**config.mk**
```make
export PLATFORM = ihp-sg13g2
export DESIGN_NAME = majority_bit_tx
export DESIGN_NICKNAME = d
export VERILOG_FILES = /design/src/rtl/majority_bit_tx.sv
export SDC_FILE = /design/constraint.sdc
export NUM_CORES = 1
export LEC_CHECK = 0
export ABC_AREA = 1
export BUFFER_PORTS_ARGS = -buffer_cell sg13g2_buf_2
export CAP_MARGIN = 40
export CORE_AREA = 30 30 93 96
export CTS_BUF_LIST = sg13g2_buf_4 sg13g2_buf_8
export CTS_CLUSTER_DIAMETER = 120
export DETAILED_ROUTE_END_ITERATION = 10
export DIE_AREA = 0 0 123 126
export PLACE_DENSITY = 0.66
export SYNTH_ARGS = -nofsm -noshare
export SYNTH_HDL_FRONTEND = slang
export SYNTH_SLANG_ARGS = --single-unit
```
**constraint.sdc**
```tcl
create_clock -name clk -period 1.07 [get_ports clk]
set_clock_uncertainty 0.05 [all_clocks]
set_input_delay 0.107 -clock clk [delete_from_list [all_inputs] [get_ports clk]]
set_output_delay 0.107 -clock clk [all_outputs]
set_load 0.02 [all_outputs]
```
**src/rtl/majority_bit_tx.sv**
```systemverilog
// Oversampling framed serial transmitter: start, LSB-first data, optional even parity, stop.
// Each line bit is held SAMPLES_PER_BIT clocks. Define MAJORITY_BIT_TX_PARITY_EN for the parity bit.
module majority_bit_tx #(
    parameter int   DATA_WIDTH      = 8,
    parameter int   SAMPLES_PER_BIT = 8,
    parameter logic IDLE_LEVEL      = 1'b1
) (
    input  logic                  clk,
    input  logic                  rst,
    input  logic [DATA_WIDTH-1:0] s_data,
    input  logic                  s_valid,
    output logic                  s_ready,
    output logic                  bit_out,
    output logic                  busy
);

    localparam int SMP_W = (SAMPLES_PER_BIT > 1) ? $clog2(SAMPLES_PER_BIT) : 1;
    localparam int IDX_W = (DATA_WIDTH > 1) ? $clog2(DATA_WIDTH) : 1;
    localparam logic [SMP_W-1:0] SMP_LAST = SMP_W'(SAMPLES_PER_BIT - 1);
    localparam logic [IDX_W-1:0] IDX_LAST = IDX_W'(DATA_WIDTH - 1);

    typedef enum logic [2:0] {
        ST_IDLE,
        ST_START,
        ST_DATA,
`ifdef MAJORITY_BIT_TX_PARITY_EN
        ST_PARITY,
`endif
        ST_STOP
    } state_t;

    state_t                r_state;
    logic [SMP_W-1:0]      r_smp;
    logic [IDX_W-1:0]      r_idx;
    logic [DATA_WIDTH-1:0] r_shreg;
    logic                  r_bitOut;

    state_t                w_stateNext;
    logic [SMP_W-1:0]      w_smpNext;
    logic [IDX_W-1:0]      w_idxNext;
    logic [DATA_WIDTH-1:0] w_shregNext;
    logic                  w_bitNext;
    logic                  w_last;
    logic                  w_accept;

`ifdef MAJORITY_BIT_TX_PARITY_EN
    logic                  r_par;
    logic                  w_parNext;
`endif

    assign w_last   = (r_smp == SMP_LAST);
    assign s_ready  = !rst && ((r_state == ST_IDLE) || ((r_state == ST_STOP) && w_last));
    assign w_accept = s_valid && s_ready;
    assign busy     = (r_state != ST_IDLE);
    assign bit_out  = r_bitOut;

    always_comb begin
        w_stateNext = r_state;
        w_smpNext   = w_last ? '0 : r_smp + SMP_W'(1);
        w_idxNext   = r_idx;
        w_shregNext = r_shreg;
`ifdef MAJORITY_BIT_TX_PARITY_EN
        w_parNext   = r_par;
`endif
        case (r_state)
            ST_IDLE: begin
                w_smpNext = '0;
                if (w_accept) begin
                    w_stateNext = ST_START;
                    w_shregNext = s_data;
`ifdef MAJORITY_BIT_TX_PARITY_EN
                    w_parNext   = ^s_data;
`endif
                end
            end
            ST_START: begin
                if (w_last) begin
                    w_stateNext = ST_DATA;
                    w_idxNext   = '0;
                end
            end
            ST_DATA: begin
                if (w_last) begin
                    w_shregNext = r_shreg >> 1;
                    w_idxNext   = r_idx + IDX_W'(1);
                    if (r_idx == IDX_LAST) begin
                        w_idxNext   = '0;
`ifdef MAJORITY_BIT_TX_PARITY_EN
                        w_stateNext = ST_PARITY;
`else
                        w_stateNext = ST_STOP;
`endif
                    end
                end
            end
`ifdef MAJORITY_BIT_TX_PARITY_EN
            ST_PARITY: begin
                if (w_last) begin
                    w_stateNext = ST_STOP;
                end
            end
`endif
            ST_STOP: begin
                if (w_last) begin
                    // A word accepted on the final stop sample starts the next frame with no idle gap.
                    if (w_accept) begin
                        w_stateNext = ST_START;
                        w_shregNext = s_data;
`ifdef MAJORITY_BIT_TX_PARITY_EN
                        w_parNext   = ^s_data;
`endif
                    end else begin
                        w_stateNext = ST_IDLE;
                    end
                end
            end
            default: begin
                w_stateNext = ST_IDLE;
                w_smpNext   = '0;
            end
        endcase
    end

    always_comb begin
        w_bitNext = IDLE_LEVEL;
        case (w_stateNext)
            ST_START:  w_bitNext = ~IDLE_LEVEL;
            ST_DATA:   w_bitNext = w_shregNext[0];
`ifdef MAJORITY_BIT_TX_PARITY_EN
            ST_PARITY: w_bitNext = w_parNext;
`endif
            default:   w_bitNext = IDLE_LEVEL;
        endcase
    end

    // The line bit is registered from next-state values so the pin never glitches on decode.
    always_ff @(posedge clk) begin
        if (rst) begin
            r_state  <= ST_IDLE;
            r_smp    <= '0;
            r_idx    <= '0;
            r_shreg  <= '0;
            r_bitOut <= IDLE_LEVEL;
`ifdef MAJORITY_BIT_TX_PARITY_EN
            r_par    <= 1'b0;
`endif
        end else begin
            r_state  <= w_stateNext;
            r_smp    <= w_smpNext;
            r_idx    <= w_idxNext;
            r_shreg  <= w_shregNext;
            r_bitOut <= w_bitNext;
`ifdef MAJORITY_BIT_TX_PARITY_EN
            r_par    <= w_parNext;
`endif
        end
    end

endmodule

```
**ihp-sg13g2_excerpts/config.mk**
```make
# Some lines of ihp-sg13g2/config.mk
# A value set with ?= is a default, which the design's own settings replace.
export DONT_USE_CELLS += \
sg13g2_lgcp_1 \
sg13g2_sighold \
sg13g2_slgcp_1 \
sg13g2_dfrbp_2
export IO_PLACER_V ?= Metal2
export IO_PLACER_H ?= Metal3
export MIN_ROUTING_LAYER    ?= Metal2
export MAX_ROUTING_LAYER    ?= Metal5
```
**ihp-sg13g2_excerpts/tech.lef**
```lef
# Some lines of ihp-sg13g2/lef/sg13g2_tech.lef
LAYER Metal1
  TYPE ROUTING ;
  DIRECTION HORIZONTAL ;
  PITCH 0.42 ;
  WIDTH 0.16 ;
END Metal1
LAYER Metal2
  TYPE ROUTING ;
  DIRECTION VERTICAL ;
  PITCH 0.48 ;
  WIDTH 0.20 ;
END Metal2
LAYER Metal3
  TYPE ROUTING ;
  DIRECTION HORIZONTAL ;
  PITCH 0.42 ;
  WIDTH 0.20 ;
END Metal3
LAYER Metal4
  TYPE ROUTING ;
  DIRECTION VERTICAL ;
  PITCH 0.48 ;
  WIDTH 0.20 ;
END Metal4
LAYER Metal5
  TYPE ROUTING ;
  DIRECTION HORIZONTAL ;
  PITCH 0.42 ;
  WIDTH 0.20 ;
END Metal5
# Some lines of ihp-sg13g2/lef/sg13g2_stdcell.lef
SITE CoreSite
  CLASS CORE ;
  SIZE 0.48 BY 3.78 ;
END CoreSite
```
**ihp-sg13g2_excerpts/setRC.tcl**
```tcl
# Some lines of ihp-sg13g2/setRC.tcl
# kohm/um and pF/um, for estimates until the routed wires are extracted.
set_layer_rc -layer Metal2 -resistance 2.53519E-03 -capacitance 1.69121E-04
set_layer_rc -layer Metal3 -resistance 1.54329E-03 -capacitance 1.82832E-04
set_layer_rc -layer Metal4 -resistance 6.31424E-04 -capacitance 1.66454E-04
set_layer_rc -layer Metal5 -resistance 6.84051E-04 -capacitance 8.57431E-05
set_wire_rc -signal -resistance 2.07259E-03 -capacitance 1.73072E-04
set_wire_rc -clock -resistance 2.48603E-03 -capacitance 1.44812E-04
```
**ihp-sg13g2_excerpts/cells.lib**
```liberty
/* Parts of the Liberty data used for synthesis and timing (excerpt, values as in the source). It
   holds, for a selection of cell families, the type with the most total area after synthesis of run
   1. Some cells of the worst setup path after layout of run 1 are included. Some of that path's
   arcs have their delay table, with only the index points near the path's slews and loads. Where
   several tables fit an arc's edges, the slowest sets its delay; tables that set no delay on this
   path are left out. The other tables are samples, cut to their first index points. Other cells,
   attributes and tables are omitted. */
/* ihp-sg13g2/lib/sg13g2_stdcell_typ_1p20V_25C.lib */
library (sg13g2_stdcell_typ_1p20V_25C) {
  delay_model : table_lookup;
  capacitive_load_unit (1,pf);
  leakage_power_unit : "1pW";
  time_unit : "1ns";
  voltage_unit : "1V";
  nom_temperature : 25;
  nom_voltage : 1.2;
  operating_conditions (sg13g2_stdcell_typ_1p20V_25C) {
    process : 1;
    temperature : 25;
    voltage : 1.2;
  }
  lu_table_template (TIMING_DELAY_7x7ds1) {
    variable_1 : input_net_transition;
    variable_2 : total_output_net_capacitance;
  }
  power_lut_template (passive_POWER_7x1ds1) {
    variable_1 : input_transition_time;
  }
  cell (sg13g2_a21oi_1) {
    area : 9.072;
    cell_leakage_power : 114.477;
    pin (Y) {
      direction : "output";
      function : "!((A1*A2)+B1)";
    }
    pin (A1) {
      direction : "input";
      capacitance : 0.00301392;
      rise_capacitance : 0.00298592;
      fall_capacitance : 0.00304192;
    }
    pin (A2) {
      direction : "input";
      capacitance : 0.00304949;
      rise_capacitance : 0.00309582;
      fall_capacitance : 0.00300316;
    }
    pin (B1) {
      direction : "input";
      capacitance : 0.00287829;
      rise_capacitance : 0.0029488;
      fall_capacitance : 0.00280779;
    }
  }
  cell (sg13g2_a22oi_1) {
    area : 10.8486;
    pin (Y) {
      direction : "output";
      function : "!((A1*A2)+(B1*B2))";
      timing () {
        related_pin : "B2";
        timing_sense : negative_unate;
        timing_type : combinational;
        when : "(A1 * !A2)";
        cell_fall (TIMING_DELAY_7x7ds1) {
          index_1 ("0.0966, 0.174, 0.3294, 0.6408");
          index_2 ("0.001, 0.0234");
          values ( \
            "0.0598503, 0.170419", \
            "0.0741788, 0.206527", \
            "0.0935818, 0.263053", \
            "0.1207, 0.346919" \
          );
        }
      }
    }
    pin (A1) {
      direction : "input";
      capacitance : 0.00310361;
      rise_capacitance : 0.00308057;
      fall_capacitance : 0.00312665;
    }
    pin (A2) {
      direction : "input";
      capacitance : 0.00309569;
      rise_capacitance : 0.00314706;
      fall_capacitance : 0.00304433;
    }
    pin (B1) {
      direction : "input";
      capacitance : 0.00303787;
      rise_capacitance : 0.00317505;
      fall_capacitance : 0.0029007;
    }
    pin (B2) {
      direction : "input";
      capacitance : 0.00301539;
      rise_capacitance : 0.00307879;
      fall_capacitance : 0.002952;
    }
  }
  cell (sg13g2_dfrbpq_1) {
    area : 48.9888;
    cell_leakage_power : 510.516;
    pin (Q) {
      direction : "output";
      function : "IQ";
    }
    pin (CLK) {
      direction : "input";
      capacitance : 0.00276968;
      rise_capacitance : 0.00296935;
      fall_capacitance : 0.00253673;
      internal_power () {
        rise_power (passive_POWER_7x1ds1) {
          index_1 ("0.0186, 0.0966");
          values ( \
            "0.0110468, 0.0106605" \
          );
        }
      }
    }
    pin (D) {
      direction : "input";
      capacitance : 0.00141962;
      rise_capacitance : 0.00140953;
      fall_capacitance : 0.00142972;
    }
    pin (RESET_B) {
      direction : "input";
      capacitance : 0.00508666;
      rise_capacitance : 0.00509659;
      fall_capacitance : 0.00507838;
    }
    ff (IQ,IQN) {
      clear : "RESET_B'";
      clocked_on : "CLK";
      next_state : "D";
    }
  }
  cell (sg13g2_nand2_1) {
    area : 7.2576;
    cell_leakage_power : 81.2456;
    pin (Y) {
      direction : "output";
      function : "!(A*B)";
    }
    pin (A) {
      direction : "input";
      capacitance : 0.00288593;
      rise_capacitance : 0.00292764;
      fall_capacitance : 0.00284422;
    }
    pin (B) {
      direction : "input";
      capacitance : 0.00297812;
      rise_capacitance : 0.00309603;
      fall_capacitance : 0.0028602;
    }
  }
  cell (sg13g2_nand2_2) {
    area : 10.8864;
    pin (Y) {
      direction : "output";
      function : "!(A*B)";
      timing () {
        related_pin : "B";
        timing_sense : negative_unate;
        timing_type : combinational;
        cell_fall (TIMING_DELAY_7x7ds1) {
          index_1 ("0.0966, 0.174, 0.3294");
          index_2 ("0.001, 0.0468");
          values ( \
            "0.0573555, 0.170153", \
            "0.0707263, 0.201703", \
            "0.0874377, 0.253501" \
          );
        }
      }
    }
    pin (A) {
      direction : "input";
      capacitance : 0.00559162;
      rise_capacitance : 0.00568422;
      fall_capacitance : 0.00549903;
    }
    pin (B) {
      direction : "input";
      capacitance : 0.00571313;
      rise_capacitance : 0.00595231;
      fall_capacitance : 0.00547395;
    }
  }
  cell (sg13g2_nor3_2) {
    area : 16.3296;
    pin (Y) {
      direction : "output";
      function : "!(A+B+C)";
      timing () {
        related_pin : "C";
        timing_sense : negative_unate;
        timing_type : combinational;
        cell_rise (TIMING_DELAY_7x7ds1) {
          index_1 ("0.0186, 0.0966");
          index_2 ("0.001, 0.0468");
          values ( \
            "0.0462979, 0.253526", \
            "0.0695274, 0.282839" \
          );
        }
      }
    }
    pin (A) {
      direction : "input";
      capacitance : 0.00575969;
      rise_capacitance : 0.00569391;
      fall_capacitance : 0.00582547;
    }
    pin (B) {
      direction : "input";
      capacitance : 0.0057518;
      rise_capacitance : 0.00575015;
      fall_capacitance : 0.00575344;
    }
    pin (C) {
      direction : "input";
      capacitance : 0.00557185;
      rise_capacitance : 0.00574315;
      fall_capacitance : 0.00540054;
    }
  }
  cell (sg13g2_xnor2_1) {
    area : 14.5152;
    pin (Y) {
      direction : "output";
      function : "!(A^B)";
      timing () {
        related_pin : "A";
        timing_sense : non_unate;
        timing_type : combinational;
        cell_rise (TIMING_DELAY_7x7ds1) {
          index_1 ("0.0186, 0.0966, 0.174");
          index_2 ("0.001, 0.0234");
          values ( \
            "0.0543961, 0.186415", \
            "0.0819378, 0.218583", \
            "0.0990472, 0.246367" \
          );
        }
      }
    }
    pin (A) {
      direction : "input";
      capacitance : 0.00562179;
      rise_capacitance : 0.00565498;
      fall_capacitance : 0.0055886;
    }
    pin (B) {
      direction : "input";
      capacitance : 0.00508831;
      rise_capacitance : 0.00510961;
      fall_capacitance : 0.00506701;
    }
  }
}
```
## Cells and area after synthesis of run 1, for the excerpt's cell types

Cells by type:

| cell type | number | area (um2) |
|---|---|---|
| dfrbpq_1 | 17 | 832.8 |
| a21oi_1 | 13 | 117.9 |
| nand2_1 | 15 | 108.9 |
| nand2_2 | 10 | 108.9 |
| a22oi_1 | 7 | 75.9 |
| nor3_2 | 1 | 16.3 |
| xnor2_1 | 1 | 14.5 |
| types not in the excerpt (13) | 38 | 304.8 |
| total | 102 | 1580.1 |

## Cell delays on the worst setup path of the routed design of run 1

Loads are pin plus wire capacitance. Wire resistance can move a delay away from a plain table lookup.

| launch | value |
|---|---|
| path type | flip-flop to flip-flop |
| launch clock arrival | 0.1864 ns |

Arcs:

| cell type | pins | transitions | wire delay to the input (ns) | slew at the input (ns) | fanout | load capacitance (pF) | arc delay (ns) |
|---|---|---|---|---|---|---|---|
| dfrbpq_1 | CLK->Q | rise->rise | 0.0000 | 0.0386 | 4 | 0.0181 | 0.2157 |
| xnor2_1 | A->Y | rise->rise | 0.0002 | 0.0812 | 3 | 0.0188 | 0.1845 |
| nand2_2 | B->Y | rise->fall | 0.0002 | 0.1820 | 2 | 0.0111 | 0.1007 |
| nor3_2 | C->Y | fall->rise | 0.0001 | 0.0606 | 7 | 0.0323 | 0.2024 |
| a22oi_1 | B2->Y | rise->fall | 0.0006 | 0.2311 | 1 | 0.0070 | 0.1201 |
| a21oi_2 | A1->Y | fall->rise | 0.0000 | 0.1021 | 1 | 0.0060 | 0.0839 |

| at the end point | value |
|---|---|
| arrival time | 1.0950 ns |
| required time | 1.0810 ns |
| path slack | -0.0139 ns |

==> impl_metrics.tcl, run 1 <==
set metrics [dict create \
    crit_type "register to register" \
    yosys.area.top_type "dfrbpq_1" \
    synth_area_sq_um 1580 \
    cp.buffers_inverters 0 \
    cts.sinks 17 \
    htree_levels 2 \
    switchingPower_mw 0.304 \
    hold_viol_final 0 \
    root_buffer "buf_4" \
    slew_headroom_pct 90.8 \
    n_tap_cell 0 \
    drcViolationCount 0 \
    rsz0062_at_grt "true" \
    max-cap-violations 0 \
    design.die.area_sq_um 15500 \
    start_util_pct 39.4 \
    worstPathCellList "xnor2_1 -> nand2_2 -> nor3_2 -> a22oi_1 -> a21oi_2" \
    slowest_delay_ns 0.22 \
    period_needed_ns 1.08 \
    pre_cts_ws_ns -0.0100 \
    dpl_cell_area_sq_um 1870 \
    finish.net_count 161 \
    synth_top_area_share_pct 52.7 \
    design_area_sq_um 2010 \
    min_path_type "input pin to register" \
    fin_util_pct 50.2 \
    diodes 0 \
    clkPwrFrac_pct 22.6 \
    yosys-top-cells-count "dfrbpq_1 (17), nand2_1 (15), a21oi_1 (13), inv_1 (11), nand2_2 (10)" \
    synth_warnings 1 \
    violations "negative setup slack" \
    setup_viol 4 \
    ys_top_cells_by_area "dfrbpq_1 (53%), a21oi_1 (7.5%), nand2_1 (6.9%)" \
    power.leakage_nw 131 \
    drtIter0Drc 24 \
    placedCellCount 139 \
    vias 761 \
    tightest_slew_ns 0.231 \
    path_clk_slew_ns 0.04 \
    tritoncts "done" \
    rows 17 \
    clock_path_buffers 2 \
    peakVddDrop_v 0.00938 \
    area_growth_pct 27.4 \
    path_max_fanout 7 \
    critical-path-top-delay-family "simple AND/OR/NAND/NOR gates" \
    ioPinCount 14 \
    ys_seq_area_share_pct 52.7 \
    whs_ns 0.0441 \
    cts_hold_buf 0 \
    setup_slack_ns -0.0139 \
    internal_power_mw 1.17 \
    die_width_um 123 \
    power_density_nw_per_um2 731 \
    dpl.hpwl_mm 2.19 \
    drv_slew 0 \
    gp_congestion 0.486 \
    place.port_buffers 13 \
    outcome "complete, but fails checks" \
    seqPwrFrac_pct 62.7 \
    core_area_sq_um 4010 \
    ys.flop_type "dfrbpq_1" \
    start_kind "register" \
    yosys.cell_count.top_type "dfrbpq_1" \
    drv_fanout 0 \
    netlist_instances 102 \
    vias_per_cell 5.04 \
    timing.fmax_ghz 0.923 \
    fin_cells 151 \
    n_fill_cell 245 \
    antenna_found_initial 0 \
    cts_made_buffers 5 \
    drive_gt1_share_pct 25.8 \
    grt_pass1_wl_mm 4.59 \
    drtAntennaViolNets 0 \
    die_y_um 126 \
    synth-seq-cells 17 \
    synth_cell_types 20 \
    grt_max_degree 9 \
    clk_latency_ns 0.19 \
    combPwrFrac_pct 14.7 \
    syn_area_per_cell_sq_um 15.5 \
    dr.pass1.iters 4 \
    crit_slowest_cell "dfrbpq_1" \
    routed_wl_mm 2.86 \
    period_share_pct 101 \
    swShare_pct 20.7 \
    finalSetupTns_ns -0.0408 \
    p_total_mw 1.47 \
    grt_use_total_pct 2.69 \
    crit_arrival_ns 1.09 \
    endpoint_kind "register" \
    required_ns 1.08 \
    overflow 0 \
    grt_pass1_vias 788 \
    avgRoutedWirePerCell_um 19.0 \
]
==> final cells by class <==
type / instances / area, sq um / share of cell area, %
Clock buffer: 5 / 72.6 / 3.60
Clock inverter: 3 / 16.3 / 0.811
Inverter: 11 / 59.9 / 2.97
Multi-Input combinational cell: 71 / 684 / 34.0
Sequential cell: 17 / 835 / 41.4
Tie cell: 17 / 123 / 6.13
Timing Repair Buffer: 27 / 223 / 11.1
==> final timing paths <==
kind	from	end	slack, ns	cells after the start
worst min register to register	r_smp[2]	r_smp[2]	0.25	2
worst max register to register	r_state[0]	r_shreg[3]	-0.01	5
worst max-delay path	r_state[0]	r_shreg[3]	-0.01	5
worst min-delay path	rst	r_state[1]	0.04	2
==> placed cells by master, fill, tap and decap left out <==
cell type	n
a21oi_1	9
a21oi_2	5
a22oi_1	7
and3_1	1
buf_1	12
buf_2	15
buf_4	5
dfrbpq_1	16
dfrbpq_2	1
inv_1	14
nand2_1	15
nand2_2	10
nand3_1	2
nand4_1	1
nor2_1	7
nor2_2	2
nor2b_1	3
nor3_1	1
nor3_2	1
o21ai_1	6
tiehi	17
xnor2_1	1
==> metal layers <==
layer | global-route usage (%) | routed length (um)
Metal2 | 6.75 | 1620
Metal3 | 4.30 | 1200
Metal4 | 0 | 47
Metal5 | 0 | 0
==> repair_timing <==
item,CTS,global route
setup buffers,3,1
pin swaps,2,2
setup endpoints to repair,7,13
resized for setup,3,4
==> sequential cells by signal, summed over array words and instances, names as in the netlist <==
signal	cells
r_shreg	8
r_smp	3
bit_out	1
r_state	2
r_idx	3
==> cells by family after synthesis <==
kind of cell / share of synthesized area (%)
buf+inv: 5.17
compound gates: 16.6
other cells: 0.459
xor+xnor: 0.919
simple gates: 24.1
flops: 52.7
==> worst reg2reg max path: stages (launching register included) <==
cell and delay [ns]:
dfrbpq_1 0.22, xnor2_1 0.18, nand2_2 0.10, nor3_2 0.20, a22oi_1 0.12, a21oi_2 0.08
==> power groups by stage <==
stage / Combinational, mW / Clock, mW / Sequential [mW]
finish: 0.217 / 0.333 / 0.922
global route: 0.244 / 0.375 / 0.924
CTS: 0.209 / 0.345 / 0.922
detailed placement: 0.199 / 0 / 0.932
global placement: 0.199 / 0 / 0.931
floorplan: 0.130 / 0 / 0.934
Power figures use the tool's default switching activity.
==> run 2: changes to the inputs <==
--- a/config.mk
+++ b/config.mk
@@ -5,7 +5,6 @@
 export SDC_FILE = /design/constraint.sdc
 export NUM_CORES = 1
 export LEC_CHECK = 0
-export ABC_AREA = 1
 export BUFFER_PORTS_ARGS = -buffer_cell sg13g2_buf_2
 export CAP_MARGIN = 40
 export CORE_AREA = 30 30 93 96
@@ -13,7 +12,7 @@
 export CTS_CLUSTER_DIAMETER = 120
 export DETAILED_ROUTE_END_ITERATION = 10
 export DIE_AREA = 0 0 123 126
-export PLACE_DENSITY = 0.66
+export PLACE_DENSITY = 0.76
 export SYNTH_ARGS = -nofsm -noshare
 export SYNTH_HDL_FRONTEND = slang
 export SYNTH_SLANG_ARGS = --single-unit
==> run 2 against run 1 <==
  * The run still ends with negative setup slack unresolved
  * Count of clock-buffer cells in the layout unchanged
  * Non-clock buffer count increased by 23
  * Global-route usage increased by 0.86 points
  * First-iteration DRC count increased to 3.3 times the previous value
  * Routed wire length increased by 41%
  * Final area increased by 29%
  * Clock power about the same
  * Sequential share of layout area decreased by 9.2 points
  * Die area unchanged
  * Combinational power decreased by 44%
  * Setup slack got worse by 0.030 ns
  * Sequential power decreased by 3.4%
  * Largest cell class is now multi-input gates
==> impl_metrics.tcl, run 2 <==
set metrics [dict create \
    n_tap_cell 0 \
    violations "negative setup slack" \
    clk_latency_ns 0.19 \
    path_clk_slew_ns 0.04 \
    outcome "complete, but fails checks" \
    rows 17 \
    yosys.area.top_type "dfrbpq_1" \
    root_buffer "buf_4" \
    ys_seq_area_share_pct 43.3 \
    path_max_fanout 3 \
    netlist_instances 136 \
    start_kind "register" \
    dr.pass1.iters 4 \
    layout_commonest_cell "buf_2" \
    grt_pass1_wl_mm 6.20 \
    yosys.cell_count.top_type "dfrbpq_1" \
    synthMuxAreaShare_pct 1.89 \
    multi_input_area_sq_um 1010 \
    endpoint_kind "output pin" \
    antenna_found_initial 0 \
    required_ns 0.91 \
    synth-xor-area-share_pct 1.51 \
    grt_pass1_vias 1090 \
    design.die.area_sq_um 15500 \
    power.leakage_nw 103 \
    ys_top_cells_by_area "dfrbpq_1 (43%), a21oi_1 (7.5%), nand3_1 (6.1%)" \
    final_cell_mix "buf_2 (23), buf_1 (19), tiehi (17), nand2_1 (15)" \
    min_from "s_data[7]" \
    min_path_type "input pin to register" \
    drive_gt1_share_pct 23.5 \
    core_area_sq_um 4010 \
    synth_comb_area_leader "simple AND/OR/NAND/NOR gates" \
    cts_hold_buf 0 \
    syn_area_per_cell_sq_um 14.1 \
    place.port_buffers 13 \
    tightest_slew_ns 0.185 \
    reg_top3 "r_shreg: 8 flops, r_idx: 3 flops, r_smp: 3 flops" \
    crit_arrival_ns 0.96 \
    drcViolationCount 0 \
    grt_max_degree 9 \
    setup_slack_ns -0.0444 \
    vias_per_cell 5.63 \
    synthSimpleGateAreaFrac_pct 29.2 \
    routed_wl_mm 4.04 \
    fin_cells 200 \
    timing.fmax_ghz 0.897 \
    p_total_mw 1.35 \
    period_needed_ns 1.11 \
    tritoncts "done" \
    drtAntennaViolNets 0 \
    largest_reg_flops 8 \
    vias 1125 \
    power_density_nw_per_um2 518 \
    finalSetupTns_ns -0.174 \
    die_width_um 123 \
    setup_viol 7 \
    overflow 0 \
    fin_util_pct 64.8 \
    whs_ns 0.146 \
    max-cap-violations 0 \
    cts_made_buffers 5 \
    avgRoutedWirePerCell_um 20.2 \
    critPathLaunch "r_smp[0]" \
    area_growth_pct 35.2 \
    synth-seq-cells 17 \
    peakVddDrop_v 0.00277 \
    synth_top_area_share_pct 43.3 \
    cts.sinks 17 \
    synth_compound_area_share_pct 18.7 \
    period_share_pct 104 \
    drv_slew 0 \
    diodes 0 \
    finish.net_count 210 \
    rsz0062_at_grt "true" \
    synth_cell_types 25 \
    drv_fanout 0 \
    placedCellCount 180 \
    ff_latch_area_sq_um 838 \
    gp_congestion 0.476 \
    yosys-top-cells-count "dfrbpq_1 (17), a21oi_1 (16), nand2_1 (15), nor2_1 (15), nand3_1 (13)" \
    ys.flop_type "dfrbpq_1" \
    n_fill_cell 209 \
    grt_use_total_pct 3.55 \
    start_util_pct 48.0 \
    clock_path_buffers 2 \
    hold_viol_final 0 \
    htree_levels 2 \
    slew_headroom_pct 92.6 \
    synth_area_sq_um 1920 \
    dpl.hpwl_mm 2.92 \
    die_y_um 126 \
    ioPinCount 14 \
    crit_type "register to output pin" \
    largest-register "r_shreg" \
    r2r-start "r_smp[0]" \
    synth_warnings 1 \
    drtIter0Drc 78 \
]
==> run 2: cell count changes after synthesis, moves of 3 or more <==
cell | previous run | this run
and2_1 | 0 | 11
nand3_1 | 2 | 13
nand2_2 | 10 | 0
a221oi_1 | 0 | 8
inv_1 | 11 | 4
nor2_1 | 8 | 15
buf_1 | 1 | 8
a21oi_1 | 13 | 16
a22oi_1 | 7 | 2
==> run 2: what timing repair did <==
action	in CTS	in global routing
setup buffers	6	6
gates resized for setup	7	18
pin swaps	6	7
setup endpoints to repair	2	14
endpoints found under the hold margin	0	0
gates cloned	0	0
==> run 2: worst max-delay path, cell delays in order (launching register included) <==
cell and delay, ns:
dfrbpq_2 0.19, and4_1 0.20, buf_8 0.09, and2_1 0.10, nor2_2 0.04, nor2_2 0.04, buf_2 0.10
==> run 2: final cells by class <==
cell class                 instances  share of cell area (%)
timing repair buffer              50                    19.9
sequential                        17                    32.2
clock buffer                       5                    2.79
clock inverter                     3                   0.628
inverter                           4                   0.837
tie                               17                    4.75
multi-input combinational        104                    38.9
==> run 2: path summary, 6_finish.rpt <==
path                end  slack [ns]  cells past startpoint
max reg2reg  r_shreg[2]       -0.03                      7
max             s_ready       -0.04                      6
min reg2reg  r_shreg[0]        0.26                      2
min          r_shreg[7]        0.15                      5
==> run 2: kinds of logic after synthesis <==
kind of cell	Yosys count
AO/OA/AOI/OAI	34
XOR/XNOR	2
buffers and inverters	14
flip-flops	17
multiplexers	2
other	1
AND/OR/NAND/NOR	66
==> run 2: routing by layer <==
metal   share of wire [%]  global-route usage (%)  routed length, um
Metal2                 59                    9.65               2370
Metal3                 38                    5.13               1550
Metal4                2.1                       0                 86
Metal5               0.87                       0                 35
==> run 2: stage by stage <==
| step | area, sq um | setup WS, ns |
|---|---|---|
| 2_1_floorplan | 2040 | 0.0296 |
| 3_3_place_gp | 2310 | 0.0538 |
| 3_5_place_dp | 2310 | 0.0178 |
| 4_1_cts | 2470 | -0.0627 |
| 5_1_grt | 2600 | -0.0958 |
| 6_report | 2600 | -0.0444 |
==> run 2: report_power, final <==
part / internal, mW / switching (mW) / total [mW]
logic: 0.0522 / 0.0700 / 0.122
registers: 0.882 / 0.00894 / 0.891
clock network: 0.180 / 0.153 / 0.332
==> run 3: changes to the inputs <==
--- a/config.mk
+++ b/config.mk
@@ -7,12 +7,14 @@
 export LEC_CHECK = 0
 export BUFFER_PORTS_ARGS = -buffer_cell sg13g2_buf_2
 export CAP_MARGIN = 40
-export CORE_AREA = 30 30 93 96
+export CELL_PAD_IN_SITES_DETAIL_PLACEMENT = 2
+export CELL_PAD_IN_SITES_GLOBAL_PLACEMENT = 2
+export CORE_MARGIN = 30
+export CORE_UTILIZATION = 38
 export CTS_BUF_LIST = sg13g2_buf_4 sg13g2_buf_8
 export CTS_CLUSTER_DIAMETER = 120
 export DETAILED_ROUTE_END_ITERATION = 10
-export DIE_AREA = 0 0 123 126
-export PLACE_DENSITY = 0.76
+export PLACE_DENSITY = 0.88
 export SYNTH_ARGS = -nofsm -noshare
 export SYNTH_HDL_FRONTEND = slang
 export SYNTH_SLANG_ARGS = --single-unit
==> run 3 against run 2 <==
  * The run still ends with negative setup slack unresolved
  * Sequential power is essentially flat
  * Final area grew 3.0%
  * Global-route usage up 1.6 points
==> impl_metrics.tcl, run 3 (synthesis results as in run 2) <==
set metrics [dict create \
    outcome "complete, but fails checks" \
    violations "negative setup slack" \
    grt_pass1_vias 1345 \
    die_y_um 131 \
    seqPwrFrac_pct 63.7 \
    period_share_pct 113 \
    die_width_um 131 \
    combPwrFrac_pct 10.7 \
    grt_max_degree 9 \
    dr.pass1.iters 4 \
    cts_hold_buf 0 \
    timing.fmax_ghz 0.826 \
    overflow 0 \
    drv_slew 0 \
    rows 18 \
    htree_levels 2 \
    min_path_type "input pin to register" \
    path_clk_slew_ns 0.04 \
    wl_metal2_mm 3.74 \
    clk_latency_ns 0.19 \
    path_max_fanout 4 \
    finish.net_count 214 \
    power.leakage_nw 141 \
    swShare_pct 20.0 \
    largest_reg_flops 8 \
    setup_viol 15 \
    crit_arrival_ns 1.23 \
    route.metal3.wl_mm 2.87 \
    dpl_cell_area_sq_um 2320 \
    cts.sinks 17 \
    placedCellCount 180 \
    tightest_slew_ns 0.187 \
    reg_top3 "r_shreg: 8 flops, r_idx: 3 flops, r_smp: 3 flops" \
    gp_congestion 0.490 \
    clkPwrFrac_pct 25.6 \
    setup_slack_ns -0.140 \
    worstHoldPathCells 4 \
    critPathLaunch "r_smp[1]" \
    required_ns 1.09 \
    endpoint_kind "register" \
    layout_commonest_cell "buf_1" \
    largest-register "r_shreg" \
    start_util_pct 40.1 \
    tritoncts "done" \
    drv_fanout 0 \
    slew_headroom_pct 92.5 \
    grt_use_total_pct 5.16 \
    clock_path_buffers 2 \
    p_total_mw 1.40 \
    n_fill_cell 321 \
    crit_type "register to register" \
    dpl.hpwl_mm 3.92 \
    worstRegToRegCells 9 \
    rsz0062_at_grt "true" \
    power_density_nw_per_um2 523 \
    diodes 0 \
    top_layer "Metal4" \
    fin_util_pct 55.8 \
    cts_made_buffers 5 \
    drtIter0Drc 128 \
    period_needed_ns 1.21 \
    internal_power_mw 1.12 \
    place.port_buffers 13 \
    hold-path-endpoint "r_shreg[5]" \
    max-cap-violations 0 \
    avgRoutedWirePerCell_um 34.4 \
    fin_cells 204 \
    peakVddDrop_v 0.00556 \
    routed_wl_mm 7.03 \
    ioPinCount 14 \
    ff_latch_area_sq_um 840 \
    vias_per_cell 6.53 \
    r2r-start "r_smp[1]" \
    r2r-end "r_idx[2]" \
    drtAntennaViolNets 0 \
    design_area_sq_um 2680 \
    start_kind "register" \
    wl_metal4_um 417 \
    n_tap_cell 0 \
    grt_pass1_wl_mm 9.78 \
    min_from "s_data[5]" \
    multi_input_area_sq_um 1050 \
    root_buffer "buf_4" \
    area_growth_pct 39.2 \
    core_area_sq_um 4800 \
    switchingPower_mw 0.280 \
    drive_gt1_share_pct 27.5 \
    final_cell_mix "buf_1 (24), buf_2 (22), tiehi (17), nand3_1 (13), dfrbpq_1 (13)" \
    drcViolationCount 0 \
    rrSetupSlack_ns -0.14 \
    antenna_found_initial 0 \
    hold_viol_final 0 \
    vias 1332 \
    design.die.area_sq_um 17200 \
]
-- run 3: critical path, cell delays in order (launching register included) --
cell,delay [ns]
dfrbpq_2,0.19
buf_1,0.07
buf_2,0.08
buf_2,0.08
nand3_1,0.10
buf_2,0.13
nor2_2,0.06
a22oi_1,0.08
o21ai_1,0.13
nor2b_1,0.11
-- run 3: worst max-delay path by stage --
stage / slack, ns / end
after floorplan: 0.03 / s_ready
after global placement: -0.04 / bit_out
after detailed placement: -0.08 / bit_out
after CTS: -0.09 / s_ready
after global routing: -0.18 / r_shreg[4]
final: -0.14 / r_idx[2]
-- run 3: stage by stage --
step,setup slack [ns],TNS (ns),hold WS (ns)
after floorplan,0.0296,0,0.218
after global placement,-0.0439,-0.252,0.265
after detailed placement,-0.0819,-0.533,0.272
after CTS,-0.0927,-0.597,0.146
after global routing,-0.184,-2.37,0.171
final,-0.140,-1.33,0.166
-- run 3: layout make-up --
class	count	area share, %
multi-input combinational	104	39.2
sequential	17	31.4
timing repair buffer	54	20.7
tie	17	4.61
clock buffer	5	2.71
inverter	4	0.813
clock inverter	3	0.610
-- run 3: layer usage --
metal / track usage [%] / up-vias
Metal1: - / 609
Metal2: 13.9 / 675
Metal3: 7.45 / 48
Metal4: 0 / 0
Metal5: 0 / -
-- run 3: power groups by stage --
stage,clock network (mW),logic (mW),registers [mW]
after floorplan,0,0.0643,0.898
after global placement,0,0.112,0.899
after detailed placement,0,0.119,0.900
after CTS,0.359,0.132,0.891
after global routing,0.389,0.162,0.892
final,0.359,0.150,0.892
-- run 3: what timing repair did --
item                       4_1_cts  5_1_grt
resized for setup               16       18
setup endpoints to repair       11       18
pin swaps                       13       17
setup buffers                   11        7
